## src/rtl/rana_pkg.sv

```systemverilog
// rana_pkg: shared direction encoding and index helpers for the frog (RANA)
// lane/column position logic.
package rana_pkg;

  // Move direction encoding.
  localparam logic [1:0] DIR_NONE  = 2'd0;
  localparam logic [1:0] DIR_LEFT  = 2'd1;
  localparam logic [1:0] DIR_RIGHT = 2'd2;

  // Widest one-hot vector the helpers can build; callers size-cast down.
  localparam int MAX_WIDTH = 64;

  // One-hot of idx within a width-bit vector; index 0 maps to the MSB.
  // An out-of-range idx yields all zeros.
  function automatic logic [MAX_WIDTH-1:0] idx_to_onehot(input int unsigned idx,
                                                          input int unsigned width);
    logic [MAX_WIDTH-1:0] v;
    v = '0;
    if (idx < width) begin
      v = {{(MAX_WIDTH-1){1'b0}}, 1'b1} << (width - 1 - idx);
    end
    return v;
  endfunction

  // Index one step in dir; at an edge either wraps or holds the index.
  function automatic int unsigned next_idx(input int unsigned idx,
                                           input logic [1:0]  dir,
                                           input logic        wrap,
                                           input int unsigned width);
    int unsigned n;
    n = idx;
    case (dir)
      DIR_LEFT: begin
        if (idx == 0) n = wrap ? (width - 1) : idx;
        else          n = idx - 1;
      end
      DIR_RIGHT: begin
        if (idx >= width - 1) n = wrap ? 0 : idx;
        else                  n = idx + 1;
      end
      default: n = idx;
    endcase
    return n;
  endfunction

endpackage

```

## src/rtl/onehot_pos_cooldown.sv

```systemverilog
// onehot_pos_cooldown: move cool-down timer. A down-counter loaded with
// COOLDOWN on an accepted move, cleared by a load, decrementing to zero.
// o_ready is registered and always equals (counter == 0).
module onehot_pos_cooldown
  import rana_pkg::*;
#(
  parameter int CNT_WIDTH = 8,
  parameter int COOLDOWN  = 4
) (
  input  logic i_clk,
  input  logic i_rst_n,
  input  logic i_load,
  input  logic i_clear,
  output logic o_ready
);

  localparam logic [CNT_WIDTH-1:0] LP_LOAD_VAL = CNT_WIDTH'(COOLDOWN);

  logic [CNT_WIDTH-1:0] r_cnt;
  logic [CNT_WIDTH-1:0] w_cnt_next;
  logic                 r_ready;

  // Next counter value: clear wins over load, otherwise count down to zero.
  always_comb begin
    w_cnt_next = r_cnt;
    if (i_clear) begin
      w_cnt_next = '0;
    end else if (i_load) begin
      w_cnt_next = LP_LOAD_VAL;
    end else if (r_cnt != '0) begin
      w_cnt_next = r_cnt - 1'b1;
    end
  end

  // Counter and ready flag; ready is computed from the next count so the
  // registered flag tracks the counter in the same cycle.
  always_ff @(posedge i_clk or negedge i_rst_n) begin
    if (!i_rst_n) begin
      r_cnt   <= '0;
      r_ready <= 1'b1;
    end else begin
      r_cnt   <= w_cnt_next;
      r_ready <= (w_cnt_next == '0);
    end
  end

  assign o_ready = r_ready;

endmodule

```

## src/rtl/onehot_pos_decoder.sv

```systemverilog
// onehot_pos_decoder: registered binary-index to one-hot position register
// for the frog (RANA) column select. Steps left/right with wrap or saturate,
// enforces a move cool-down, and accepts direct loads.
// Optional feature: define ONEHOT_POS_BLOCK_EN to add ONEHOT_POS_Blocked_In,
// which refuses moves onto blocked positions.
module onehot_pos_decoder
  import rana_pkg::*;
#(
  parameter int SEL_WIDTH  = 3,
  parameter int DATA_WIDTH = 8,
  parameter int RESET_POS  = 0,
  parameter int COOLDOWN   = 4,
  parameter int CNT_WIDTH  = 8
) (
  input  logic                  ONEHOT_POS_CLOCK_50,
  input  logic                  ONEHOT_POS_RESET_InLow,
  input  logic                  ONEHOT_POS_Load_In,
  input  logic [SEL_WIDTH-1:0]  ONEHOT_POS_LoadIdx_In,
  input  logic                  ONEHOT_POS_Left_In,
  input  logic                  ONEHOT_POS_Right_In,
  input  logic                  ONEHOT_POS_Wrap_In,
`ifdef ONEHOT_POS_BLOCK_EN
  input  logic [DATA_WIDTH-1:0] ONEHOT_POS_Blocked_In,
`endif
  output logic [DATA_WIDTH-1:0] ONEHOT_POS_Data_Out,
  output logic [SEL_WIDTH-1:0]  ONEHOT_POS_Index_Out,
  output logic                  ONEHOT_POS_Ready_Out,
  output logic                  ONEHOT_POS_Moved_Out,
  output logic                  ONEHOT_POS_Bump_Out,
  output logic                  ONEHOT_POS_Error_Out
);

  // One extra bit so DATA_WIDTH itself is representable when it equals
  // 2**SEL_WIDTH.
  localparam int IDXW = SEL_WIDTH + 1;

  localparam logic [SEL_WIDTH-1:0]  LP_RESET_IDX = SEL_WIDTH'(RESET_POS);
  localparam logic [DATA_WIDTH-1:0] LP_RESET_OH  =
    DATA_WIDTH'(idx_to_onehot(RESET_POS, DATA_WIDTH));
  localparam logic [IDXW-1:0]       LP_LAST_IDX  = IDXW'(DATA_WIDTH - 1);
  localparam logic [IDXW-1:0]       LP_NUM_POS   = IDXW'(DATA_WIDTH);

  logic [SEL_WIDTH-1:0]  r_index;
  logic [DATA_WIDTH-1:0] r_data;
  logic                  r_moved;
  logic                  r_bump;
  logic                  r_error;

  logic [IDXW-1:0]       w_idx_ext;
  logic [IDXW-1:0]       w_load_ext;
  logic [IDXW-1:0]       w_target_ext;
  logic [DATA_WIDTH-1:0] w_target_oh;
  logic [DATA_WIDTH-1:0] w_next_oh;
  logic [SEL_WIDTH-1:0]  w_next_idx;
  logic [1:0]            w_dir;
  logic                  w_load_ok;
  logic                  w_at_edge;
  logic                  w_blocked;
  logic                  w_ready;
  logic                  w_moved;
  logic                  w_bump;
  logic                  w_error;
  logic                  w_cd_load;
  logic                  w_cd_clear;

  assign w_idx_ext  = {1'b0, r_index};
  assign w_load_ext = {1'b0, ONEHOT_POS_LoadIdx_In};
  assign w_load_ok  = (w_load_ext < LP_NUM_POS);

  // Resolve the requested direction; both or neither means no move.
  always_comb begin
    w_dir = DIR_NONE;
    if (ONEHOT_POS_Left_In && !ONEHOT_POS_Right_In) begin
      w_dir = DIR_LEFT;
    end else if (ONEHOT_POS_Right_In && !ONEHOT_POS_Left_In) begin
      w_dir = DIR_RIGHT;
    end
  end

  assign w_at_edge = ((w_dir == DIR_LEFT)  && (w_idx_ext == '0)) ||
                     ((w_dir == DIR_RIGHT) && (w_idx_ext == LP_LAST_IDX));

  assign w_target_ext = IDXW'(next_idx(32'(w_idx_ext), w_dir,
                                       ONEHOT_POS_Wrap_In, DATA_WIDTH));
  assign w_target_oh  = DATA_WIDTH'(idx_to_onehot(32'(w_target_ext), DATA_WIDTH));

`ifdef ONEHOT_POS_BLOCK_EN
  assign w_blocked = |(w_target_oh & ONEHOT_POS_Blocked_In);
`else
  assign w_blocked = 1'b0;
`endif

  // Per-cycle command priority: load, rejected load, conflicting move,
  // accepted move (or bump), otherwise hold.
  always_comb begin
    w_next_idx = r_index;
    w_moved    = 1'b0;
    w_bump     = 1'b0;
    w_error    = 1'b0;
    w_cd_load  = 1'b0;
    w_cd_clear = 1'b0;
    if (ONEHOT_POS_Load_In) begin
      if (w_load_ok) begin
        w_next_idx = ONEHOT_POS_LoadIdx_In;
        w_moved    = 1'b1;
        w_cd_clear = 1'b1;
      end else begin
        w_error    = 1'b1;
      end
    end else if (w_dir != DIR_NONE && w_ready) begin
      if (w_at_edge && !ONEHOT_POS_Wrap_In) begin
        w_bump = 1'b1;
      end else if (w_blocked) begin
        w_bump = 1'b1;
      end else begin
        w_next_idx = w_target_ext[SEL_WIDTH-1:0];
        w_moved    = 1'b1;
        w_cd_load  = 1'b1;
      end
    end
  end

  assign w_next_oh = DATA_WIDTH'(idx_to_onehot(32'(w_next_idx), DATA_WIDTH));

  // Position and pulse registers; one-hot and index are updated together so
  // they can never disagree.
  always_ff @(posedge ONEHOT_POS_CLOCK_50 or negedge ONEHOT_POS_RESET_InLow) begin
    if (!ONEHOT_POS_RESET_InLow) begin
      r_index <= LP_RESET_IDX;
      r_data  <= LP_RESET_OH;
      r_moved <= 1'b0;
      r_bump  <= 1'b0;
      r_error <= 1'b0;
    end else begin
      r_index <= w_next_idx;
      r_data  <= w_next_oh;
      r_moved <= w_moved;
      r_bump  <= w_bump;
      r_error <= w_error;
    end
  end

  onehot_pos_cooldown #(
    .CNT_WIDTH (CNT_WIDTH),
    .COOLDOWN  (COOLDOWN)
  ) u_cooldown (
    .i_clk   (ONEHOT_POS_CLOCK_50),
    .i_rst_n (ONEHOT_POS_RESET_InLow),
    .i_load  (w_cd_load),
    .i_clear (w_cd_clear),
    .o_ready (w_ready)
  );

  assign ONEHOT_POS_Data_Out  = r_data;
  assign ONEHOT_POS_Index_Out = r_index;
  assign ONEHOT_POS_Ready_Out = w_ready;
  assign ONEHOT_POS_Moved_Out = r_moved;
  assign ONEHOT_POS_Bump_Out  = r_bump;
  assign ONEHOT_POS_Error_Out = r_error;

endmodule
```

## config.mk

```make
export PLATFORM = asap7
export DESIGN_NAME = onehot_pos_decoder
export DESIGN_NICKNAME = d
export VERILOG_FILES = /design/src/rtl/rana_pkg.sv /design/src/rtl/onehot_pos_cooldown.sv /design/src/rtl/onehot_pos_decoder.sv
export SDC_FILE = /design/constraint.sdc
export NUM_CORES = 1
export LEC_CHECK = 0
export BUFFER_PORTS_ARGS = -buffer_cell BUFx4_ASAP7_75t_R
export CORE_MARGIN = 1
export CORE_UTILIZATION = 60
export CORNER = BC
export CTS_CLUSTER_SIZE = 10
export DETAILED_ROUTE_END_ITERATION = 6
export PLACE_DENSITY_LB_ADDON = 0.08
export SLEW_MARGIN = 10
export SYNTH_ARGS = -nofsm -noshare
export SYNTH_HDL_FRONTEND = slang
export SYNTH_HIERARCHICAL = 1
export SYNTH_MINIMUM_KEEP_SIZE = 0
export SYNTH_SLANG_ARGS = --single-unit
export TNS_END_PERCENT = 10
```

## constraint.sdc

```tcl
# times in ps, capacitances in fF
create_clock -name ONEHOT_POS_CLOCK_50 -period 325 [get_ports ONEHOT_POS_CLOCK_50]
set_input_delay 16.25 -clock ONEHOT_POS_CLOCK_50 [delete_from_list [all_inputs] [get_ports ONEHOT_POS_CLOCK_50]]
set_output_delay 16.25 -clock ONEHOT_POS_CLOCK_50 [all_outputs]
set_load 1 [all_outputs]
```

Yosys cells after proc, flatten, opt, wreduce, memory -nomap -nowiden
Cells that the tools add are included.

word-level totals
  register bits = 23
  logic and storage cells = 56
  output and inout bits = 15

operators by class
  add/sub/neg operators = 4
  muxes and demuxes = 25
  equality and inequality tests = 3
  magnitude comparators = 2
  reduce and logical (&&, ||, !) cells = 14
  shifts and indexed selects = 1

operator list
  operator              number
  $shl 1x32->8 const A  1
  $mux 3                8
  $mux 8                3
  $mux 1                11
  $logic_not 8->1       1
  $reduce_bool 8->1     1
  $sub 8x1->8 const B   1
  $logic_and 1x1->1     6
  $pmux 3 s2            1
  $logic_not 4->1       1
  $lt 3x4->1 const B    1
  $mux 2                2
  $sub 3x3->4 const A   1
  $add 3x1->3 const B   1
  $eq 3x3->1 const B    1
  $ge 3x3->1 const B    1
  $logic_not 1->1       3
  $sub 3x1->3 const B   1
  $eq 2x1->1 const B    1
  $eq 2x2->1 const B    1
  $reduce_bool 2->1     1
  $logic_or 1x1->1      1

Longest topological paths before layout
Gate-level depths: netlist of run 1.

  word-level depth = 14
  mapped depth = 10
  depth with buffers taken out = 8

Hierarchy
The synthesis of run 1 kept the hierarchy.

by module, submodules not included
  module               times used  cells an instance  area each (sq um)
  onehot_pos_decoder   1           87                 11.635
  onehot_pos_cooldown  1           45                 7.013

Worst setup path before layout of run 1
Ideal clock, no wire load.

  path kind = reg-to-reg
  start point = reg r_index[2], in the netlist ONEHOT_POS_Index_Out[2]
  end point = reg u_cooldown.r_cnt[0]
  slack = 96.7 ps
  data required time = 310.3 ps
  stages on the path, launching flop included = 10
  buffers on the path = 1
  arrival = 213.6 ps
  path through = DFFASRHQNx1 AND2x4 AND5x1 OR3x1 BUFx6f OR2x2 INVx1 OR2x2 AOI21x1 AND2x2

between the ends
  cells in the longest elaborated chain, start to end = 9
  elaborated cells on any way between the ends = 11
  classes of those cells = eq/ne: 1; mux: 5; reduce/logical: 5

ends and longest elaborated chain
  element                                        line                                                text
  from (decl)                                    onehot_pos_decoder.sv:43                            logic [SEL_WIDTH-1:0] r_index;
  from (signal assigned)                         onehot_pos_decoder.sv:135                           r_index <= w_next_idx;
  $eq 3x3->1 or $logic_not 4->1 (tied branches)  onehot_pos_decoder.sv:81, onehot_pos_decoder.sv:80
  $logic_and 1x1->1 (on tied branches)           onehot_pos_decoder.sv:81, onehot_pos_decoder.sv:80
  $logic_or 1x1->1 *                             onehot_pos_decoder.sv:80                            assign w_at_edge = ((w_dir == DIR_LEFT) && (w_idx_ext == '0)) ||
  $logic_and 1x1->1 *                            onehot_pos_decoder.sv:111                           if (w_at_edge && !ONEHOT_POS_Wrap_In) begin
  $mux 1 *                                       onehot_pos_decoder.sv:111
  $mux 1 *                                       onehot_pos_decoder.sv:110                           end else if (w_dir != DIR_NONE && w_ready) begin
  $mux 1 *                                       onehot_pos_decoder.sv:102                           if (ONEHOT_POS_Load_In) begin
  net w_cd_load                                  onehot_pos_decoder.sv:63                            logic w_cd_load;
  $mux 8 *                                       onehot_pos_cooldown.sv:28                           end else if (i_load) begin
  $mux 8 *                                       onehot_pos_cooldown.sv:26                           if (i_clear) begin
  net u_cooldown.w_cnt_next[0]                   onehot_pos_cooldown.sv:20                           logic [CNT_WIDTH-1:0] w_cnt_next;
  to (signal assigned)                           onehot_pos_cooldown.sv:42                           r_cnt <= w_cnt_next;
  to (decl)                                      onehot_pos_cooldown.sv:19                           logic [CNT_WIDTH-1:0] r_cnt;

Mark *: on every way through the listed nets, which the timed path passes. The rest lies on a longest branch.

Final worst setup path of run 1
  start point = reg r_index[0], in the netlist ONEHOT_POS_Index_Out[0]
  end point = reg u_cooldown.r_cnt[4]

Same word-level chain as after synthesis.

==> out/results.ini, run 1 <==
[pwr]
internal_power_mw = 0.233
power_switching_share = 0.383
power_frac_comb = 0.511
p_per_area_nw_per_um2 = 16600
p_switching_mw = 0.145
p_seq_frac = 0.365
p_clk_frac = 0.124
peakVddDrop_uv = 8130
p_leak_nw = 11.0
p_total_mw = 0.378

[clock_tree]
clk_latency_ps = 36
path_clk_slew_ps = 29
cts-root-buf = BUFx2
cts.sinks = 22
cts_setup_buffers = 0
cts-buffers-inserted = 3
cts_hold_buf = 4
clk_path_buf_depth = 2
cts_tree = done
cts_resized = 0
cts.htree.levels = 1

[floorplan]
fp-row-count = 20
die_h_um = 7.57
die_w_um = 7.57
fp.coreArea_sq_um = 29.7
start_util = 0.627
dieArea_sq_um = 57.4
ios = 24

[synth]
synthCells = 132
yosysMostFrequentCell = INVx1
ys_seq_elements = 22
synth_cell_types = 35
synthArstFlopShare = 1.00
ys_warn_count = 33
ys_seq_area_frac = 0.447
yosys.area.top_type = DFFASRHQNx1
ys_top_cells_by_area = DFFASRHQNx1, INVx1, AND3x2
synth_area_sq_um = 18.6
synth.top_cell.area_share = 0.447
synthTopCellsByCount = INVx1, DFFASRHQNx1, AND2x2, AND3x2, OA21x2
avgSynthCellArea_sq_um = 0.141
ys.flop_type = DFFASRHQNx1

[sta]
grt_setup_unrepaired = no
fin_crit_ps = 256
setup_viol_count_final = 0
final.setup.tns_ps = 0
setup_ws_ps = 69.3
worstMarginPinSlew_ps = 63.3
whs_ps = 1.74
skew_ps = 2.99
hold_viol = 0
slew_viol_final = 0
fmax_mhz = 3910
finalCritPeriodShare = 0.787
relSlewSlack = 0.802

[setup_path]
end_kind = flip-flop
crit_arrival_ps = 279
worstRegToRegCells = 8
path_class = reg2reg
crit_path_start_kind = flip-flop
worstPathRequired_ps = 348
path_max_fanout = 9

[global_routing]
grt_use_total = 0.0655
grt_pass1_vias = 1169
grt_max_degree = 21
grt_pass1_wl_um = 494
overflow = 0

[min_path]
holdPathStages = 3
hold_class = in2reg

[placed_design]
buffer_ports.inserted = 22
gp_congestion = 0.495
dp.cells = 208
pre_cts_ws_ps = 76.3
dp_hpwl_um = 232

[detailed_routing]
viasPerCell = 5.87
detail-route-antenna-nets = 0
m2_length_um = 94
drc_errors = 0
wl_m4_um = 29
routed_wl_um = 296
dr_wl_m3_um = 159
top_layer_used = M5
drt_first_iter_violations = 31
dr.pass1.iters = 3
vias = 1268
routedWlPerCell_um = 1.37

[cells_and_area]
drive_gt1_frac = 0.403
n_antenna_cell = 0
nNetsFinal = 186
area_growth_syn_to_layout_pct = 22.1
final_cells = 216

[outcome]
status = completed

[flow_run]
max_cap_violations = 0

-- final cells by class --
class                      instances  area, sq um
sequential                        22         8.34
multi-input combinational         73         8.12
fill                             159         6.97
timing repair buffer              26         2.54
inverter                          28         1.31
tap                               40         1.17
tie                               23         1.01
clock buffer                       3        0.219
clock inverter                     1       0.0729
-- critical path, stage by stage, from the launching register on --
cell	delay [ps]
DFFASRHQNx1	67
NOR2x1	25
AND4x2	30
OR3x1	30
OR2x2	23
INVx1	8
OR2x2	20
AOI21x1	19
OA21x2	20
-- metrics by stage --
| stage | instance area (sq um) | utilization |
|---|---|---|
| after floorplan | 19.5 | - |
| after global placement | 22.2 | 0.746 |
| after detailed placement | 22.2 | 0.746 |
| after CTS | 22.8 | 0.766 |
| after global routing | 22.8 | 0.766 |
| final | 22.8 | 0.766 |
-- state kept, by name, indices dropped and copies added (netlist names) --
register / cells
ONEHOT_POS_Index_Out: 3
ONEHOT_POS_Moved_Out: 1
ONEHOT_POS_Data_Out: 8
u_cooldown/o_ready: 1
u_cooldown/r_cnt: 8
ONEHOT_POS_Bump_Out: 1
-- metal layers --
layer,GRT usage,up-vias
M1,-,498
M2,0.122,682
M3,0.146,73
M4,0.0235,15
M5,0.0262,0
M6,0,0
M7,0,-
-- power groups by stage --
stage	clock network (mW)	registers, mW	logic, mW
4_1_cts	0.0467	0.138	0.194
2_1_floorplan	0	0.129	0.173
6_report	0.0469	0.138	0.193
3_5_place_dp	0	0.141	0.192
5_1_grt	0.0492	0.140	0.201
3_3_place_gp	0	0.139	0.191
-- cell usage in the layout (no fill, tap or decap), types with 5 or more instances in the layout --
cell | Yosys | routed
INVx1 | 25 | 25
DFFASRHQNx1 | 22 | 22
TIEHIx1 | 2 | 22
BUFx4 | 0 | 22
OA21x2 | 7 | 7
AND2x2 | 7 | 7
AND3x2 | 7 | 7
BUFx2 | 1 | 7
NAND2x1 | 5 | 5
AND3x1 | 5 | 5
-- worst paths after layout --
check,from,endpoint,slack (ps)
setup / recovery,ONEHOT_POS_Index_Out[0]$_DFF_PN0_,u_cooldown/r_cnt[4]$_DFF_PN0_,69
hold / removal,ONEHOT_POS_LoadIdx_In[0],ONEHOT_POS_Index_Out[0]$_DFF_PN0_,2
setup reg to reg,ONEHOT_POS_Index_Out[0]$_DFF_PN0_,u_cooldown/r_cnt[4]$_DFF_PN0_,69
hold reg to reg,u_cooldown/r_cnt[6]$_DFF_PN0_,u_cooldown/r_cnt[6]$_DFF_PN0_,53
max in group asynchronous,ONEHOT_POS_RESET_InLow,u_cooldown/r_cnt[4]$_DFF_PN0_,269
min in group asynchronous,ONEHOT_POS_RESET_InLow,ONEHOT_POS_Data_Out[7]$_DFF_PN1_,7
-- kinds of logic after synthesis --
| logic type | synth area share |
|---|---|
| compound gates | 0.161 |
| xor+xnor | 0.0344 |
| buf+inv | 0.110 |
| flops | 0.447 |
| other cells | 0.00704 |
| simple gates | 0.240 |
Note: power is estimated with default switching activity, not from simulation.
==> inputs of run 2 (changes only) <==
- ABC_AREA: unset -> 1
- CORE_UTILIZATION: 60 -> 52
- clock period: 325 -> 210 ps (I/O delays scaled with it)
==> run 2 against run 1 <==
  * First-iteration DRC count decreased by 68%
  * Clock-buffer cell count is the same
  * Maximum frequency up 22%
  * Critical endpoint is now u_cooldown/o_ready$_DFF_PN1_
  * Synthesized area grew 29%
  * Highest routed layer unchanged
==> out/results.ini, run 2 <==
[synth]
ys.flop_type = DFFASRHQNx1
ys_warn_count = 33  ; unchanged
ys_top_cells_by_area = DFFASRHQNx1, NAND2x2, NOR2x1
synth_area_sq_um = 24.1  ; +29%
synthTopCellsByCount = INVx1, NOR2x1, DFFASRHQNx1
synth.top_cell.area_share = 0.346  ; -0.101
synth_cell_types = 24  ; -31%
ys_seq_elements = 22  ; unchanged
synthCells = 180  ; +36%
avgSynthCellArea_sq_um = 0.134  ; -5.3%
ys_seq_area_frac = 0.346  ; -0.101
yosys.area.top_type = DFFASRHQNx1
synthArstFlopShare = 1.00  ; unchanged
yosysMostFrequentCell = INVx1

[detailed_routing]
drt_first_iter_violations = 10  ; -68%
vias = 1514  ; +19%
wl_m4_um = 34  ; +17%
drc_errors = 0  ; unchanged
m2_length_um = 137  ; +46%
dr.pass1.iters = 2  ; -1
routed_wl_um = 387  ; +31%
dr_wl_m3_um = 201  ; +26%
viasPerCell = 5.31  ; -9.5%
detail-route-antenna-nets = 0  ; unchanged
routedWlPerCell_um = 1.36  ; -0.91%

[cells_and_area]
seqCellArea_sq_um = 8.34  ; unchanged
area_growth_syn_to_layout_pct = 23.9
final_cell_mix = INVx1, NOR2x1, DFFASRHQNx1, TIEHIx1, BUFx4
n_antenna_cell = 0  ; unchanged
nNetsFinal = 247  ; +33%
nFillCells = 262  ; +65%
drive_gt1_frac = 0.342  ; -0.0616
multi_input_area_sq_um = 13.5  ; +67%
fin_area_sq_um = 29.8  ; +31%
mostFrequentLayoutCell = INVx1

[global_routing]
overflow = 0  ; unchanged
grt_pass1_wl_um = 666  ; +35%
grt_pass1_vias = 1492  ; +28%
grt_use_total = 0.0672  ; +0.00173
grt_max_degree = 23  ; +9.5%

[floorplan]
die_h_um = 8.81  ; +16%
ios = 24  ; unchanged
fp-row-count = 24  ; +20%
start_util = 0.551  ; -0.0763
dieArea_sq_um = 77.5  ; +35%
die_w_um = 8.81  ; +16%
fp.coreArea_sq_um = 43.7  ; +47%

[pwr]
p_per_area_nw_per_um2 = 26500  ; +60%
p_total_mw = 0.790  ; +110%
internal_power_mw = 0.399  ; +71%
power_switching_share = 0.495  ; +0.113
p_seq_frac = 0.272  ; -0.093
p_leak_nw = 15.5  ; +40%
p_switching_mw = 0.392  ; +170%
peakVddDrop_uv = 5690  ; -30%
p_clk_frac = 0.094  ; -0.030
power_frac_comb = 0.634  ; +0.123

[sta]
relSlewSlack = 0.760  ; -0.0421
worstMarginPinSlew_ps = 76.7  ; +13.5 ps
slew_viol_final = 0  ; unchanged
final.setup.tns_ps = 0  ; unchanged
skew_ps = 3.24  ; +0.250 ps
hold_viol = 0  ; unchanged
fmax_mhz = 4770  ; +22%
fin_crit_ps = 209  ; -46.2 ps
grt_setup_unrepaired = yes
setup_viol_count_final = 0  ; unchanged
finalCritPeriodShare = 0.997  ; +0.211

[setup_path]
worstPathRequired_ps = 234  ; -114 ps
r2r_start = ONEHOT_POS_Index_Out[1]$_DFF_PN0_
path_class = reg2reg
r2r-end = u_cooldown/o_ready$_DFF_PN1_
critPathCapture = u_cooldown/o_ready$_DFF_PN1_
crit_start = ONEHOT_POS_Index_Out[1]$_DFF_PN0_
r2r_slack_ps = 0.6  ; -69 ps
end_kind = flip-flop
path_max_fanout = 3  ; -6
worstRegToRegCells = 12  ; +4
crit_path_start_kind = flip-flop
crit_arrival_ps = 233  ; -46 ps

[placed_design]
buffer_ports.inserted = 22  ; unchanged
dp_hpwl_um = 332  ; +43%
postPlaceCellArea_sq_um = 28.8  ; +30%
gp_congestion = 0.507  ; +2.3%

[clock_tree]
cts-buffers-inserted = 3  ; unchanged
path_clk_slew_ps = 30  ; about the same
cts.htree.levels = 1  ; unchanged
cts-root-buf = BUFx2
clk_path_buf_depth = 2  ; unchanged
cts_tree = done
cts.sinks = 22  ; unchanged
clk_latency_ps = 36  ; about the same

[min_path]
hold_class = in2reg
holdPathStages = 4  ; +1
worstHoldStart = ONEHOT_POS_Load_In

[outcome]
status = completed

[flow_run]
max_cap_violations = 0  ; unchanged

[run 2: per-layer routing]
layer | track usage | part of all wire | vias up
M5 | 0.0264 | 0.036 | 0
M1 | - | - | 629
M7 | 0 | 0 | -
M2 | 0.144 | 0.35 | 821
M6 | 0 | 0 | 0
M3 | 0.138 | 0.52 | 53
M4 | 0.0177 | 0.088 | 11
[run 2: final cells by class]
type,instances,share of cell area
Timing Repair Buffer,37,0.120
Multi-Input combinational cell,115,0.454
Clock buffer,3,0.00733
Clock inverter,1,0.00244
Inverter,36,0.0567
Tie cell,23,0.0337
Sequential cell,22,0.280
Tap cell,48,0.0469
[run 2: cell families (layout without fill, tap and decap cells)]
group,after synthesis,in the layout,share of synthesized area
other,3,23,0.00545
XOR/XNOR,3,3,0.0200
AO/OA/AOI/OAI,27,27,0.130
flip-flops,22,22,0.346
AND/OR/NAND/NOR,85,85,0.410
buffers and inverters,40,77,0.0890
[run 2: how the worst min path moves through the flow]
| stage | endpoint |
|---|---|
| floorplan | ONEHOT_POS_Data_Out[7]$_DFF_PN1_ |
| global placement | u_cooldown/r_cnt[1]$_DFF_PN0_ |
| detailed placement | u_cooldown/r_cnt[1]$_DFF_PN0_ |
| CTS | u_cooldown/r_cnt[1]$_DFF_PN0_ |
| global route | u_cooldown/r_cnt[1]$_DFF_PN0_ |
| finish | u_cooldown/r_cnt[1]$_DFF_PN0_ |
[run 2: worst max-delay path: stages, from the launching register on]
cell and delay (ps):
DFFASRHQNx1 60, NAND2x2 20, NOR2x2 10, NAND2x2 13, NAND2x2 10, NOR2x2 11
NOR2x2 11, INVx2 8, OR2x2 15, AOI21x1 9, NOR3x1 12, NAND2x1 8
NOR2x1 7
[run 2: per-stage QoR]
stage	hold slack (ps)	worst slack, ps	util	std cells
detailed placement	18.3	-4.05	0.659	273
finish	2.86	0.575	0.682	285
global route	2.41	-7.49	0.682	285
global placement	18.8	0.342	0.659	273
CTS	2.18	-0.0348	0.675	282
floorplan	-15.3	-1.69	-	200
[run 2: power by group through the flow]
stage	combinational, mW	clock, mW	sequential [mW]
2_1_floorplan	0.425	0	0.213
3_3_place_gp	0.488	0	0.221
3_5_place_dp	0.493	0	0.222
4_1_cts	0.501	0.0749	0.215
5_1_grt	0.524	0.0791	0.218
6_report	0.501	0.0745	0.215
[run 2: what timing repair did]
item / CTS / global route
setup buffers: 2 / 3
pin swaps: 5 / 8
gates cloned: 0 / 0
endpoints found under the setup margin: 8 / 9
endpoints found under the hold margin: 23 / 0
hold buffers: 3 / 0
resized for setup: 0 / 1
==> inputs of run 3 (changes only) <==
- CORE_UTILIZATION: 52 -> 58
- clock period: 210 -> 220 ps (I/O delays scaled with it)
==> run 3 against run 2 <==
  * Sequential share of layout area is 0.23 points higher
  * Maximum frequency is 1.4% lower
  * Sequential cell count stayed put
  * Final area is 0.83% lower
  * Utilization is 6.6 points higher
  * Critical path depth stayed put
  * Total power is 2.8% lower
  * Clock power is 14% higher
  * First-iteration DRC count is 70% lower
  * Combinational power is 5.4% lower
  * Clock skew is 0.051 ps lower
  * Final cell count is 1.4% lower
==> out/results.ini, run 3 (synthesis results as in run 2) <==
[sta]
setup_viol_count_final = 0  ; unchanged
fin_crit_ps = 212  ; +3.00 ps
skew_ps = 3.19  ; -0.0507 ps
relSlewSlack = 0.775  ; +0.0143
hold_viol = 0  ; unchanged
worstMarginPinSlew_ps = 72.1  ; -4.57 ps
finalCritPeriodShare = 0.966  ; -0.0317
setup_ws_ps = 7.57  ; +7.00 ps
slew_viol_final = 0  ; unchanged
fmax_mhz = 4710  ; -1.4%
grt_setup_unrepaired = yes

[detailed_routing]
drt_first_iter_violations = 3  ; -7
routedWlPerCell_um = 1.32  ; -2.5%
drc_errors = 0  ; unchanged
detail-route-antenna-nets = 0  ; unchanged
vias = 1487  ; -1.8%
dr.pass1.iters = 3  ; +1
viasPerCell = 5.29  ; -0.39%
routed_wl_um = 372  ; -3.9%

[floorplan]
fp.coreArea_sq_um = 39.6  ; -9.5%
fp-row-count = 23  ; -4.2%
dieArea_sq_um = 71.3  ; -8.0%
die_h_um = 8.44  ; -4.1%
start_util = 0.609  ; +0.0580
ios = 24  ; unchanged
die_w_um = 8.44  ; -4.1%

[cells_and_area]
n_antenna_cell = 0  ; unchanged
drive_gt1_frac = 0.332  ; -0.00986
nFillCells = 201  ; -23%
area_growth_syn_to_layout_pct = 22.8
nNetsFinal = 245  ; -0.81%
final_cells = 281  ; -1.4%
mostFrequentLayoutCell = INVx1
final_cell_mix = INVx1, NOR2x1, DFFASRHQNx1, TIEHIx1, BUFx4

[placed_design]
dp.cells = 271  ; -0.73%
gp_congestion = 0.544  ; +7.5%
pre_cts_ws_ps = 8.63  ; +12.7 ps
buffer_ports.inserted = 22  ; unchanged
dp_hpwl_um = 327  ; -1.6%

[global_routing]
use_m4 = 0.0300  ; +0.0123
grt_max_degree = 23  ; unchanged
overflow = 0  ; unchanged
use_m2 = 0.159  ; +0.0149
grt_use_total = 0.0714  ; +0.00419
grt_pass1_wl_um = 641  ; -3.8%
grt_pass1_vias = 1505  ; +0.87%
top_usage_layer = M2
grtUsagem3 = 0.144  ; +0.00547

[clock_tree]
cts-root-buf = BUFx2
path_clk_slew_ps = 28  ; -2 ps
cts.htree.levels = 1  ; unchanged
cts_tree = done
clk_latency_ps = 35  ; about the same
cts.sinks = 22  ; unchanged
clk_path_buf_depth = 2  ; unchanged
cts-buffers-inserted = 3  ; unchanged

[pwr]
p_per_area_nw_per_um2 = 26000  ; -2.0%
p_leak_nw = 15.1  ; -2.3%
peakVddDrop_uv = 6690  ; +17%

[flow_run]
max_cap_violations = 0  ; unchanged

[setup_path]
path_max_fanout = 4  ; +1
worstPathRequired_ps = 243  ; +9 ps
crit_path_start_kind = flip-flop
path_class = reg2reg
crit_arrival_ps = 236  ; +2 ps
end_kind = flip-flop

[min_path]
hold_class = in2async

[outcome]
status = completed

[run 3: cell count changes in the layout (fill, tap and decap cells not counted), sizes merged]
cell and change:
BUF -1, INV -1
[run 3: stage by stage]
stage	hold slack, ps	setup TNS (ps)	utilization	cell area, sq um	power [mW]
after CTS	9.06	0	0.741	29.3	0.769
after detailed placement	19.9	0	0.725	28.7	0.683
after global placement	20.0	0	0.725	28.7	0.675
after floorplan	-14.8	0	-	25.0	0.609
after global routing	9.09	-0.820	0.748	29.6	0.796
final	8.55	0	0.748	29.6	0.768
[run 3: power breakdown]
group | internal (mW) | total, mW | leakage (nW) | switching, mW
registers | 0.165 | 0.208 | 2.37 | 0.0430
logic | 0.192 | 0.474 | 12.5 | 0.282
clock network | 0.0391 | 0.0853 | 0.283 | 0.0462
total | 0.397 | 0.768 | 15.1 | 0.371
[run 3: final timing paths]
check / startpoint / end / cells after the start / slack (ps)
max reg2reg: ONEHOT_POS_Index_Out[0]$_DFF_PN0_ / u_cooldown/o_ready$_DFF_PN1_ / 12 / 8
min in group ONEHOT_POS_CLOCK_50: ONEHOT_POS_LoadIdx_In[2] / ONEHOT_POS_Index_Out[2]$_DFF_PN0_ / 4 / 9
max: ONEHOT_POS_Index_Out[0]$_DFF_PN0_ / u_cooldown/o_ready$_DFF_PN1_ / 12 / 8
min reg2reg: u_cooldown/r_cnt[6]$_DFF_PN0_ / u_cooldown/r_cnt[7]$_DFF_PN0_ / 1 / 53
max in group asynchronous: ONEHOT_POS_RESET_InLow / u_cooldown/o_ready$_DFF_PN1_ / 3 / 174
min: ONEHOT_POS_RESET_InLow / u_cooldown/r_cnt[5]$_DFF_PN0_ / 3 / 9
[run 3: layer usage]
metal	vias to the layer above	wire length (um)	share of wire
M1	625	-	-
M2	784	131	0.35
M3	71	183	0.49
M4	7	50	0.13
M5	0	7	0.019
M6	0	0	0
M7	-	0	0
[run 3: worst max-delay path, cell delays in order, from the launching register on]
cell and delay [ps]:
DFFASRHQNx1 61, NAND2x2 20, NOR2x2 12, NAND2x2 12, NAND2x2 11, NOR2x2 11, NOR2x2 11, INVx2 8
OR2x2 15, AOI21x1 9, NOR3x1 11, NAND2x1 9, NOR2x1 8
[run 3: cell type report]
type,instances,area (sq um),share of cell area
inverter,36,1.69,0.0572
timing repair buffer,35,3.34,0.113
multi-input combinational,115,13.5,0.455
tap,46,1.34,0.0453
clock buffer,4,0.394,0.0133
sequential,22,8.34,0.282
tie,23,1.01,0.0340
[run 3: repair_timing]
action                     4_1_cts  5_1_grt
hold endpoints to repair        23        0
gates resized for setup          0        0
hold buffers                     3        0
setup buffers                    0        3
setup endpoints to repair        0        2
